--- src/rtl/microcode_sequencer.sv ---
// rtl/microcode_sequencer.sv - micro-program counter with dispatch, jumps, call/return stack and halt
module microcode_sequencer #(
  parameter int                 UPC_W       = 6,
  parameter logic [UPC_W-1:0]   RESET_ADDR  = '0,
  parameter logic [UPC_W-1:0]   FETCH_ADDR  = '0,
  parameter int                 STACK_DEPTH = 4
) (
  input  logic             clk,
  input  logic             rst_n,
  input  logic             stall,
  input  logic [UPC_W-1:0] rom_offset,
  input  logic [2:0]       uc_seq,
  input  logic [UPC_W-1:0] uc_target,
  input  logic [1:0]       uc_cond,
  input  logic             flag_z,
  input  logic             flag_c,
  input  logic             flag_n,
  input  logic             resume,
  output logic [UPC_W-1:0] upc,
  output logic             dispatch,
  output logic             halted,
  output logic             fault,
  output logic [2:0]       depth
);

  localparam int         SP_W = (STACK_DEPTH > 1) ? $clog2(STACK_DEPTH) : 1;
  localparam logic [3:0] FULL = 4'(STACK_DEPTH);

  localparam logic [2:0] SEQ_NEXT     = 3'd0;
  localparam logic [2:0] SEQ_DISPATCH = 3'd1;
  localparam logic [2:0] SEQ_JUMP     = 3'd2;
  localparam logic [2:0] SEQ_CJUMP    = 3'd3;
  localparam logic [2:0] SEQ_FETCH    = 3'd4;
  localparam logic [2:0] SEQ_HALT     = 3'd5;
  localparam logic [2:0] SEQ_CALL     = 3'd6;
  localparam logic [2:0] SEQ_RET      = 3'd7;

  typedef enum logic [1:0] {S_RUN, S_HALT, S_FAULT} state_t;

  state_t           state;
  logic [3:0]       cnt;
  logic [3:0]       cnt_m1;
  logic [UPC_W-1:0] upc_inc;
  logic [UPC_W-1:0] stack_mem [STACK_DEPTH];
  logic             cond_ok;
  logic             step_en;
  logic             push;

  assign upc_inc  = upc + {{(UPC_W-1){1'b0}}, 1'b1};
  assign cnt_m1   = cnt - 4'd1;
  assign step_en  = (state == S_RUN) && !stall;
  assign dispatch = step_en && (uc_seq == SEQ_DISPATCH);
  assign push     = step_en && (uc_seq == SEQ_CALL) && (cnt != FULL);
  // A full stack of 8 reads back as 0 on the 3-bit depth port.
  assign depth    = cnt[2:0];

  always_comb begin
    cond_ok = 1'b0;
    case (uc_cond)
      2'd0:    cond_ok = 1'b1;
      2'd1:    cond_ok = flag_z;
      2'd2:    cond_ok = flag_c;
      default: cond_ok = flag_n;
    endcase
  end

  // Stack storage is kept out of the reset domain; only cnt defines validity.
  always_ff @(posedge clk) begin
    if (push) stack_mem[cnt[SP_W-1:0]] <= upc_inc;
  end

  always_ff @(posedge clk or negedge rst_n) begin
    if (!rst_n) begin
      upc    <= RESET_ADDR;
      cnt    <= 4'd0;
      state  <= S_RUN;
      halted <= 1'b0;
      fault  <= 1'b0;
    end else begin
      case (state)
        S_RUN: begin
          if (!stall) begin
            case (uc_seq)
              SEQ_NEXT:     upc <= upc_inc;
              SEQ_DISPATCH: upc <= rom_offset;
              SEQ_JUMP:     upc <= uc_target;
              SEQ_CJUMP:    upc <= cond_ok ? uc_target : upc_inc;
              SEQ_FETCH:    upc <= FETCH_ADDR;
              SEQ_HALT: begin
                state  <= S_HALT;
                halted <= 1'b1;
              end
              SEQ_CALL: begin
                if (cnt == FULL) begin
                  state <= S_FAULT;
                  fault <= 1'b1;
                end else begin
                  upc <= uc_target;
                  cnt <= cnt + 4'd1;
                end
              end
              default: begin
                if (cnt == 4'd0) begin
                  state <= S_FAULT;
                  fault <= 1'b1;
                end else begin
                  upc <= stack_mem[cnt_m1[SP_W-1:0]];
                  cnt <= cnt_m1;
                end
              end
            endcase
          end
        end
        S_HALT: begin
          if (resume) begin
            upc    <= FETCH_ADDR;
            state  <= S_RUN;
            halted <= 1'b0;
          end
        end
        default: ;
      endcase
    end
  end

endmodule

--- config.mk ---
export PLATFORM = ihp-sg13g2
export DESIGN_NAME = microcode_sequencer
export DESIGN_NICKNAME = d
export VERILOG_FILES = /design/src/rtl/microcode_sequencer.sv
export SDC_FILE = /design/constraint.sdc
export NUM_CORES = 1
export LEC_CHECK = 0
export BUFFER_PORTS_ARGS = -buffer_cell sg13g2_buf_2
export CAP_MARGIN = 20
export CORE_UTILIZATION = 57
export DETAILED_ROUTE_END_ITERATION = 16
export HOLD_SLACK_MARGIN = 0.08
export MAX_ROUTING_LAYER = Metal4
export PLACE_DENSITY = 0.82
export SLEW_MARGIN = 20
export SYNTH_ARGS = -nofsm -noshare
export SYNTH_HDL_FRONTEND = slang
export SYNTH_SLANG_ARGS = --single-unit
--- constraint.sdc ---
create_clock -name clk -period 1.5 [get_ports clk]
set_input_delay 0.15 -clock clk [delete_from_list [all_inputs] [get_ports clk]]
set_output_delay 0.15 -clock clk [all_outputs]
set_load 0.03 [all_outputs]
==> results.yml, run 1 <==
run_status:
  status: "finished, final reports clean"
logic_synthesis:
  muxShareOfSynthArea_pct: 10.1
  postSynthCellCount: 220
  synth_ff_type: "dfrbpq_1"
  yosysUniqueCellTypes: 32
  synth_comb_area_leader: "simple AND/OR/NAND/NOR gates"
  synth_top_cell_by_area: "dfrbpq_1"
  synthTopCellsByArea: "dfrbpq_1 (48%), a21oi_1 (6.5%), mux4_1 (5.9%)"
  syn_area_per_cell_um2: 17.7
  yosysMostFrequentCell: "dfrbpq_1"
  yosys.area_share.xor_xnor_pct: 5.97
  yosys_register_bits: 38
  yosysWarnings: 1
  yosys.area_share.simple_pct: 15.6
  synth_compound_area_share_pct: 14.2
  yosysSeqAreaShare_pct: 47.9
  netlist_top_cells_count: "dfrbpq_1 (38), a21oi_1 (28), nor2_1 (25)"
  syn_area_um2: 3890
  synth_top_area_share_pct: 47.9
clock_tree:
  h-tree-depth: 3
  holdBufCountCts: 0
  cts_setup_buffers: 0
  clk_pin_slew_ps: 40
  numCtsBuffers: 9
  cts_resized: 0
  root_buffer: "buf_4"
  cts_buffer_depth: 2
  cts_tree: "built"
  clock_sinks: 38
  clkLatencyLatePin_ps: 230
worst_setup_path:
  r2r_cells: 6
  r2r-end: "stack_mem[2][2]"
  critPathLaunchType: "flip-flop"
  ff2ff_setup_slack_ps: 220
  startpoint: "state[1]"
  arrival_ps: 1380
  endpoint_kind: "flip-flop"
  crit_path_end: "stack_mem[2][2]"
  worstPathMaxFanout: 8
  required_ps: 1600
  r2r-start: "state[1]"
  crit_type: "flip-flop to flip-flop"
sta:
  finClkSkew_ps: 5.35
  slew_viol_final: 0
  post-route-period-util_pct: 85.3
  setup_viol: 0
  worst_slew_pin_slew_ps: 449
  rsz0062_at_grt: "false"
  slew_headroom_pct: 82.1
  finalSetupTns_ps: 0
  hold_viol: 0
  period_minus_slack_ps: 1280
  drv_fanout: 0
  fmax_mhz: 781
detailed_routing:
  dr_total_vias: 1740
  wl_per_cell_um: 23.8
  drt_pass1_iterations: 4
  route.detailed.drc: 0
  ant_nets: 0
  drt-initial-drc-count: 77
  wl_mm: 6.96
  viasPerCell: 5.96
global_route:
  grt_pass1_vias: 1853
  busiest_layer: "Metal2"
  grt_use_metal2_pct: 19.0
  grtUsagemetal3_pct: 11.7
  use_metal4_pct: 0
  antenna_found_initial: 0
  grt_overflow: 0
  grt_max_degree: 9
  grt_first_pass_wirelength_mm: 11.3
  grt_use_total_pct: 10.4
power_and_ir_drop:
  p_switching_mw: 1.15
  swShare_pct: 28.9
  p_comb_share_pct: 32.2
  power.leakage_nw: 150
  vdd_ir_drop_max_mv: 4.53
  power.density_nw_per_um2: 889
  p_clk_share_pct: 11.4
  intPower_mw: 2.84
  power_frac_seq_pct: 56.4
final_layout:
  syn2layout_area_growth_pct: 15.4
  nets: 316
  final_layout_size_suffix_gt1_share_pct: 17.1
  diodes: 0
  post-route-cell-area_um2: 4490
floorplan:
  pin_count: 36
  core_area_um2: 6520
  die_w_um: 118
  die_area_um2: 13800
  std_cell_rows: 21
  die_h_um: 118
  initial_utilization_pct: 59.7
  taps: 0
job:
  timing.max_cap.violations: 0
place:
  hpwl_mm: 5.36
  portBuffers: 35
  place.gp.congestion: 0.603
  place_area_um2: 4350
worst_hold_path:
  hold_class: "input port to async pin"
[sequential cells by signal, indices dropped and copies added (netlist names)]
name and count:
fault 1, cnt 4, stack_mem 24, state 2
upc 6, halted 1
[stage by stage]
step           setup slack (ps)  hold slack [ps]  cells  power, mW  util (%)
2_1_floorplan               271              247    243       3.17         -
3_3_place_gp                270              272    281       3.51      66.7
3_5_place_dp                238              275    281       3.54      66.7
4_1_cts                     218              146    292       4.00      68.9
5_1_grt                    73.1              134    292       4.21      68.9
6_report                    220              152    292       3.99      68.9
[routing by layer]
metal,vias to the layer above,wire length (um)
Metal3,32,3100
Metal2,785,3660
Metal4,0,195
Metal1,923,-
Metal5,-,0
[cell usage in the layout (no fill, tap or decap), types with 5 or more instances in the layout]
| cell type | n |
|---|---|
| buf_4 | 9 |
| buf_1 | 13 |
| buf_2 | 36 |
| o21ai_1 | 15 |
| a21oi_1 | 28 |
| xnor2_1 | 11 |
| mux2_1 | 9 |
| dfrbpq_1 | 38 |
| a221oi_1 | 8 |
| nor2_1 | 25 |
| or2_1 | 6 |
| inv_1 | 17 |
| nand2_1 | 11 |
| xor2_1 | 5 |
| tiehi | 24 |
| mux4_1 | 6 |
| nand2b_1 | 6 |
[worst min path at each step]
stage                         to  depth (start not counted)   from  slack, ps
after detailed placement   fault                          1  fault        270
final                     halted                          1  rst_n        150
after CTS                 halted                          1  rst_n        150
after global placement     fault                          1  fault        270
after floorplan           cnt[0]                          0  rst_n        250
after global routing      halted                          1  rst_n        130
[power by group through the flow]
| stage | clock (mW) | sequential, mW | combinational, mW |
|---|---|---|---|
| 2_1_floorplan | 0 | 2.29 | 0.882 |
| 3_3_place_gp | 0 | 2.25 | 1.26 |
| 3_5_place_dp | 0 | 2.26 | 1.28 |
| 4_1_cts | 0.462 | 2.24 | 1.29 |
| 5_1_grt | 0.504 | 2.29 | 1.42 |
| 6_report | 0.454 | 2.25 | 1.29 |
[cells by family (layout without fill, tap and decap cells)]
logic type | after synthesis | count (layout)
xor+xnor | 16 | 16
compound gates | 55 | 55
buf+inv | 27 | 76
mux | 15 | 15
simple gates | 68 | 68
flops | 38 | 38
other cells | 1 | 24
[final cells by class]
class                      count  area (um^2)
fill                         323         2030
clock inverter                 2         10.9
multi-input combinational    154         1790
clock buffer                   9          131
sequential                    38         1860
tie                           24          174
timing repair buffer          50          445
inverter                      15         81.6
[worst max-delay path: stages (launching register included)]
cell,delay (ps)
dfrbpq_1,220
or3_1,200
or2_1,190
nor3_2,160
buf_1,230
nor2_1,70
a21oi_1,80
Note: power is estimated with default switching activity, not from simulation.
==> run 2: changes to the inputs <==
Clock period 1.5 ns to 1.2 ns, I/O delays scaled along.
==> results.yml, run 2 (synthesized netlist as in run 1, its figures left out) <==
run_status:
  status: "finished, final reports clean"
worst_setup_path:
  critPathSlowestCell: "nor4_2"
  endpoint_kind: "flip-flop"
  arrival_ps: 1250
  critPathLaunchType: "flip-flop"
  crit_chain: "or3_1 -> or2_2 -> nor4_2 -> buf_4 -> nor2_1 -> a21oi_1"
  crit_buf_inv: 1
  required_ps: 1290
  cpPeakStageDelay_ps: 220
  r2r_cells: 6
  crit_family: "simple AND/OR/NAND/NOR gates"
  worstPathMaxFanout: 8
  crit_cells: 6
  crit_type: "flip-flop to flip-flop"
sta:
  drv_fanout: 0
  whs_ps: 139
  slew_headroom_pct: 88.2
  period_minus_slack_ps: 1160
  setup_viol: 0
  worst_slew_pin_slew_ps: 296
  slew_viol_final: 0
  hold_viol: 0
  post-route-period-util_pct: 96.8
  finalSetupTns_ps: 0
  finClkSkew_ps: 4.21
  fmax_mhz: 861
floorplan:
  die_area_um2: 13800
  taps: 0
  pin_count: 36
  die_h_um: 118
  core_area_um2: 6520
  std_cell_rows: 21
  initial_utilization_pct: 59.7
  die_w_um: 118
final_layout:
  largest_reg_flops: 24
  syn2layout_area_growth_pct: 20.8
  post-route-cell-area_um2: 4700
  nets: 335
  final_cell_mix: "buf_2 (40), dfrbpq_1 (36), a21oi_1 (27)"
  layout_commonest_cell: "buf_2"
  diodes: 0
  regArea_um2: 1870
  multiInputGateArea_um2: 1800
  fillers: 302
  final_layout_size_suffix_gt1_share_pct: 20.3
power_and_ir_drop:
  power_frac_seq_pct: 53.3
  power.density_nw_per_um2: 1100
  p_clk_share_pct: 10.8
  vdd_ir_drop_max_mv: 7.33
  p_switching_mw: 1.47
  p_comb_share_pct: 35.9
  swShare_pct: 28.6
  power.leakage_nw: 142
  intPower_mw: 3.67
  p_total_mw: 5.15
clock_tree:
  clk_pin_slew_ps: 40
  holdBufCountCts: 0
  cts_buffer_depth: 2
  numCtsBuffers: 9
  clock_sinks: 38
  cts_tree: "built"
  clkLatencyLatePin_ps: 220
  root_buffer: "buf_4"
  h-tree-depth: 3
detailed_routing:
  ant_nets: 0
  dr_total_vias: 1836
  wl_per_cell_um: 23.1
  drt_pass1_iterations: 4
  viasPerCell: 5.90
  route.detailed.drc: 0
  drt-initial-drc-count: 82
  wl_mm: 7.17
global_route:
  antenna_found_initial: 0
  grt_use_total_pct: 10.4
  grt_overflow: 0
  grt_max_degree: 9
  grt_pass1_vias: 1858
  grt_first_pass_wirelength_mm: 11.5
worst_hold_path:
  hold_class: "input port to async pin"
place:
  hpwl_mm: 5.74
  place_area_um2: 4480
  portBuffers: 35
  place.gp.congestion: 0.607
job:
  timing.max_cap.violations: 0
run 2: power by group through the flow:
stage               clock (mW)  combinational (mW)  sequential, mW
floorplan                    0                1.10            2.86
global placement             0                1.75            2.75
detailed placement           0                1.80            2.76
CTS                      0.570                1.80            2.74
global route             0.624                2.02            2.78
finish                   0.556                1.85            2.74
run 2: worst reg2reg max path, stage delays in order (launching register included):
cell and delay [ps]:
dfrbpq_2 190, or3_1 160, or2_2 170, nor4_2 220, buf_4 180, nor2_1 40, a21oi_1 70
run 2: area by class of cell:
cell class	count	area share [%]
Sequential cell	38	39.7
Multi-Input combinational cell	154	38.4
Inverter	15	1.74
Clock buffer	9	2.78
Clock inverter	2	0.232
Timing Repair Buffer	69	13.4
Tie cell	24	3.71
run 2: what timing repair did:
action / 4_1_cts / 5_1_grt
pin swaps: 0 / 5
endpoints found under the hold margin: 0 / 0
gates resized for setup: 1 / 7
setup buffers: 0 / 6
endpoints found under the setup margin: 4 / 16
gates cloned: 0 / 0
run 2: routing by layer:
metal	track usage, %	share of wire (%)	wire, um
Metal3	10.9	42	3020
Metal2	19.5	53	3800
Metal5	-	0	0
Metal4	0.448	4.9	348
run 2: stage by stage:
step | std cells | setup slack, ps | utilization, %
after global routing | 311 | -15.4 | 72.1
final | 311 | 38.5 | 72.1
after global placement | 294 | -15.6 | 68.8
after CTS | 305 | 22.8 | 71.0
after floorplan | 243 | 11.6 | -
after detailed placement | 294 | -61.5 | 68.8
run 2: final timing paths:
path                                   start               to  slack [ps]
worst max-delay path                state[0]  stack_mem[0][5]          40
worst min-delay path                   rst_n           cnt[0]         140
worst max register to register      state[0]  stack_mem[0][5]          40
worst min register to register         fault            fault         280
max in group asynchronous              rst_n           upc[1]         850
min in group clk                uc_target[2]           upc[2]         140
==> run 3: changes to the inputs <==
Settings changed: CELL_PAD_IN_SITES_DETAIL_PLACEMENT set to 0, CELL_PAD_IN_SITES_GLOBAL_PLACEMENT set to 2, CORE_UTILIZATION 57 to 38, PLACE_DENSITY 0.82 to unset, PLACE_DENSITY_LB_ADDON set to 0.1, REMOVE_ABC_BUFFERS set to 1.
==> results.yml, run 3 (synthesized netlist as in run 1, its figures left out) <==
run_status:
  status: "finished, final reports clean"
final_layout:
  fillers: 609
  syn2layout_area_growth_pct: 21.0
  final_layout_size_suffix_gt1_share_pct: 19.2
  instances_no_fill: 312
  nets: 336
  largest_reg_flops: 24
  final_cell_mix: "buf_2 (39), dfrbpq_1 (38), a21oi_1 (28)"
  diodes: 0
  layout_commonest_cell: "buf_2"
clock_tree:
  clkLatencyLatePin_ps: 230
  cts_tree: "built"
  numCtsBuffers: 9
  cts_buffer_depth: 2
  clock_sinks: 38
  h-tree-depth: 3
  root_buffer: "buf_4"
  clk_pin_slew_ps: 50
  holdBufCountCts: 0
worst_setup_path:
  arrival_ps: 1240
  critPathLaunchType: "flip-flop"
  crit_type: "flip-flop to flip-flop"
  crit_chain: "or3_1 -> or2_2 -> nor4_2 -> buf_4 -> mux2_1"
  worstPathMaxFanout: 8
  endpoint_kind: "flip-flop"
  ff2ff_setup_slack_ps: 70
  crit_family: "simple AND/OR/NAND/NOR gates"
  critPathSlowestCell: "dfrbpq_1"
  r2r_cells: 5
  crit_cells: 5
  cpPeakStageDelay_ps: 210
  crit_buf_inv: 1
  required_ps: 1320
sta:
  period_minus_slack_ps: 1130
  rsz0062_at_grt: "false"
  finClkSkew_ps: 3.33
  finalSetupTns_ps: 0
  whs_ps: 135
  slew_headroom_pct: 90.7
  drv_fanout: 0
  setup_viol: 0
  setup_slack_ps: 73.3
  post-route-period-util_pct: 93.9
  worst_slew_pin_slew_ps: 232
  hold_viol: 0
  slew_viol_final: 0
  fmax_mhz: 888
detailed_routing:
  dr_total_vias: 1792
  route.detailed.drc: 0
  drt-initial-drc-count: 90
  wl_mm: 8.01
  wirelength_metal2_mm: 4.20
  viasPerCell: 5.74
  metal3_length_mm: 3.74
  ant_nets: 0
  drt_pass1_iterations: 4
  metal4_length_um: 63
  wl_per_cell_um: 25.7
place:
  hpwl_mm: 6.30
  dpl_worst_slack_ps: 28.6
  dp.cells: 298
  portBuffers: 35
  place.gp.congestion: 0.602
floorplan:
  std_cell_rows: 26
  taps: 0
  initial_utilization_pct: 39.2
  die_area_um2: 18500
  die_w_um: 136
  pin_count: 36
  die_h_um: 136
  core_area_um2: 9910
power_and_ir_drop:
  power.leakage_nw: 344
  power.density_nw_per_um2: 1090
  vdd_ir_drop_max_mv: 15.8
  p_total_mw: 5.15
worst_hold_path:
  hold_class: "input port to async pin"
global_route:
  antenna_found_initial: 0
  grt_first_pass_wirelength_mm: 12.3
  grt_max_degree: 9
  grt_use_total_pct: 8.69
  grt_overflow: 0
  grt_pass1_vias: 1892
job:
  timing.max_cap.violations: 0
[run 3: changes by cell type in the layout (fill, tap and decap cells not counted), sizes merged]
| cell | change |
|---|---|
| buf | +1 |
[run 3: path summary, 6_finish.rpt]
check / from / end
min in group clk: uc_target[0] / upc[0]
max: state[0] / stack_mem[0][0]
min reg2reg: fault / fault
max reg2reg: state[0] / stack_mem[0][0]
max in group asynchronous: rst_n / upc[3]
min: rst_n / halted
[run 3: power by group]
part           internal [mW]  switching, mW
Combinational          0.837          0.932
Sequential              2.51          0.277
Clock                  0.280          0.310
Total                   3.63           1.52
[run 3: per-stage QoR]
step | utilization [%] | cell area, um^2
2_1_floorplan | - | 3900
3_3_place_gp | 45.6 | 4520
3_5_place_dp | 45.6 | 4520
4_1_cts | 47.1 | 4660
5_1_grt | 47.5 | 4700
6_report | 47.5 | 4700
[run 3: metal layers]
metal   vias up  part of all wire [%]  track usage [%]
Metal1      968                     -                -
Metal2      807                    52             15.1
Metal3       17                    47             10.5
Metal4        0                  0.79                0
Metal5        -                     0                -
[run 3: cell type report]
| type | instances | area [um^2] | area share [%] |
|---|---|---|---|
| multi-input combinational | 154 | 1790 | 38.2 |
| clock buffer | 9 | 131 | 2.78 |
| sequential | 38 | 1860 | 39.6 |
| timing repair buffer | 70 | 650 | 13.8 |
| inverter | 15 | 81.6 | 1.74 |
| tie | 24 | 174 | 3.70 |
| clock inverter | 2 | 10.9 | 0.231 |
[run 3: what timing repair did]
action,CTS,global route
setup endpoints to repair,0,13
gates resized for setup,0,5
setup buffers,0,3
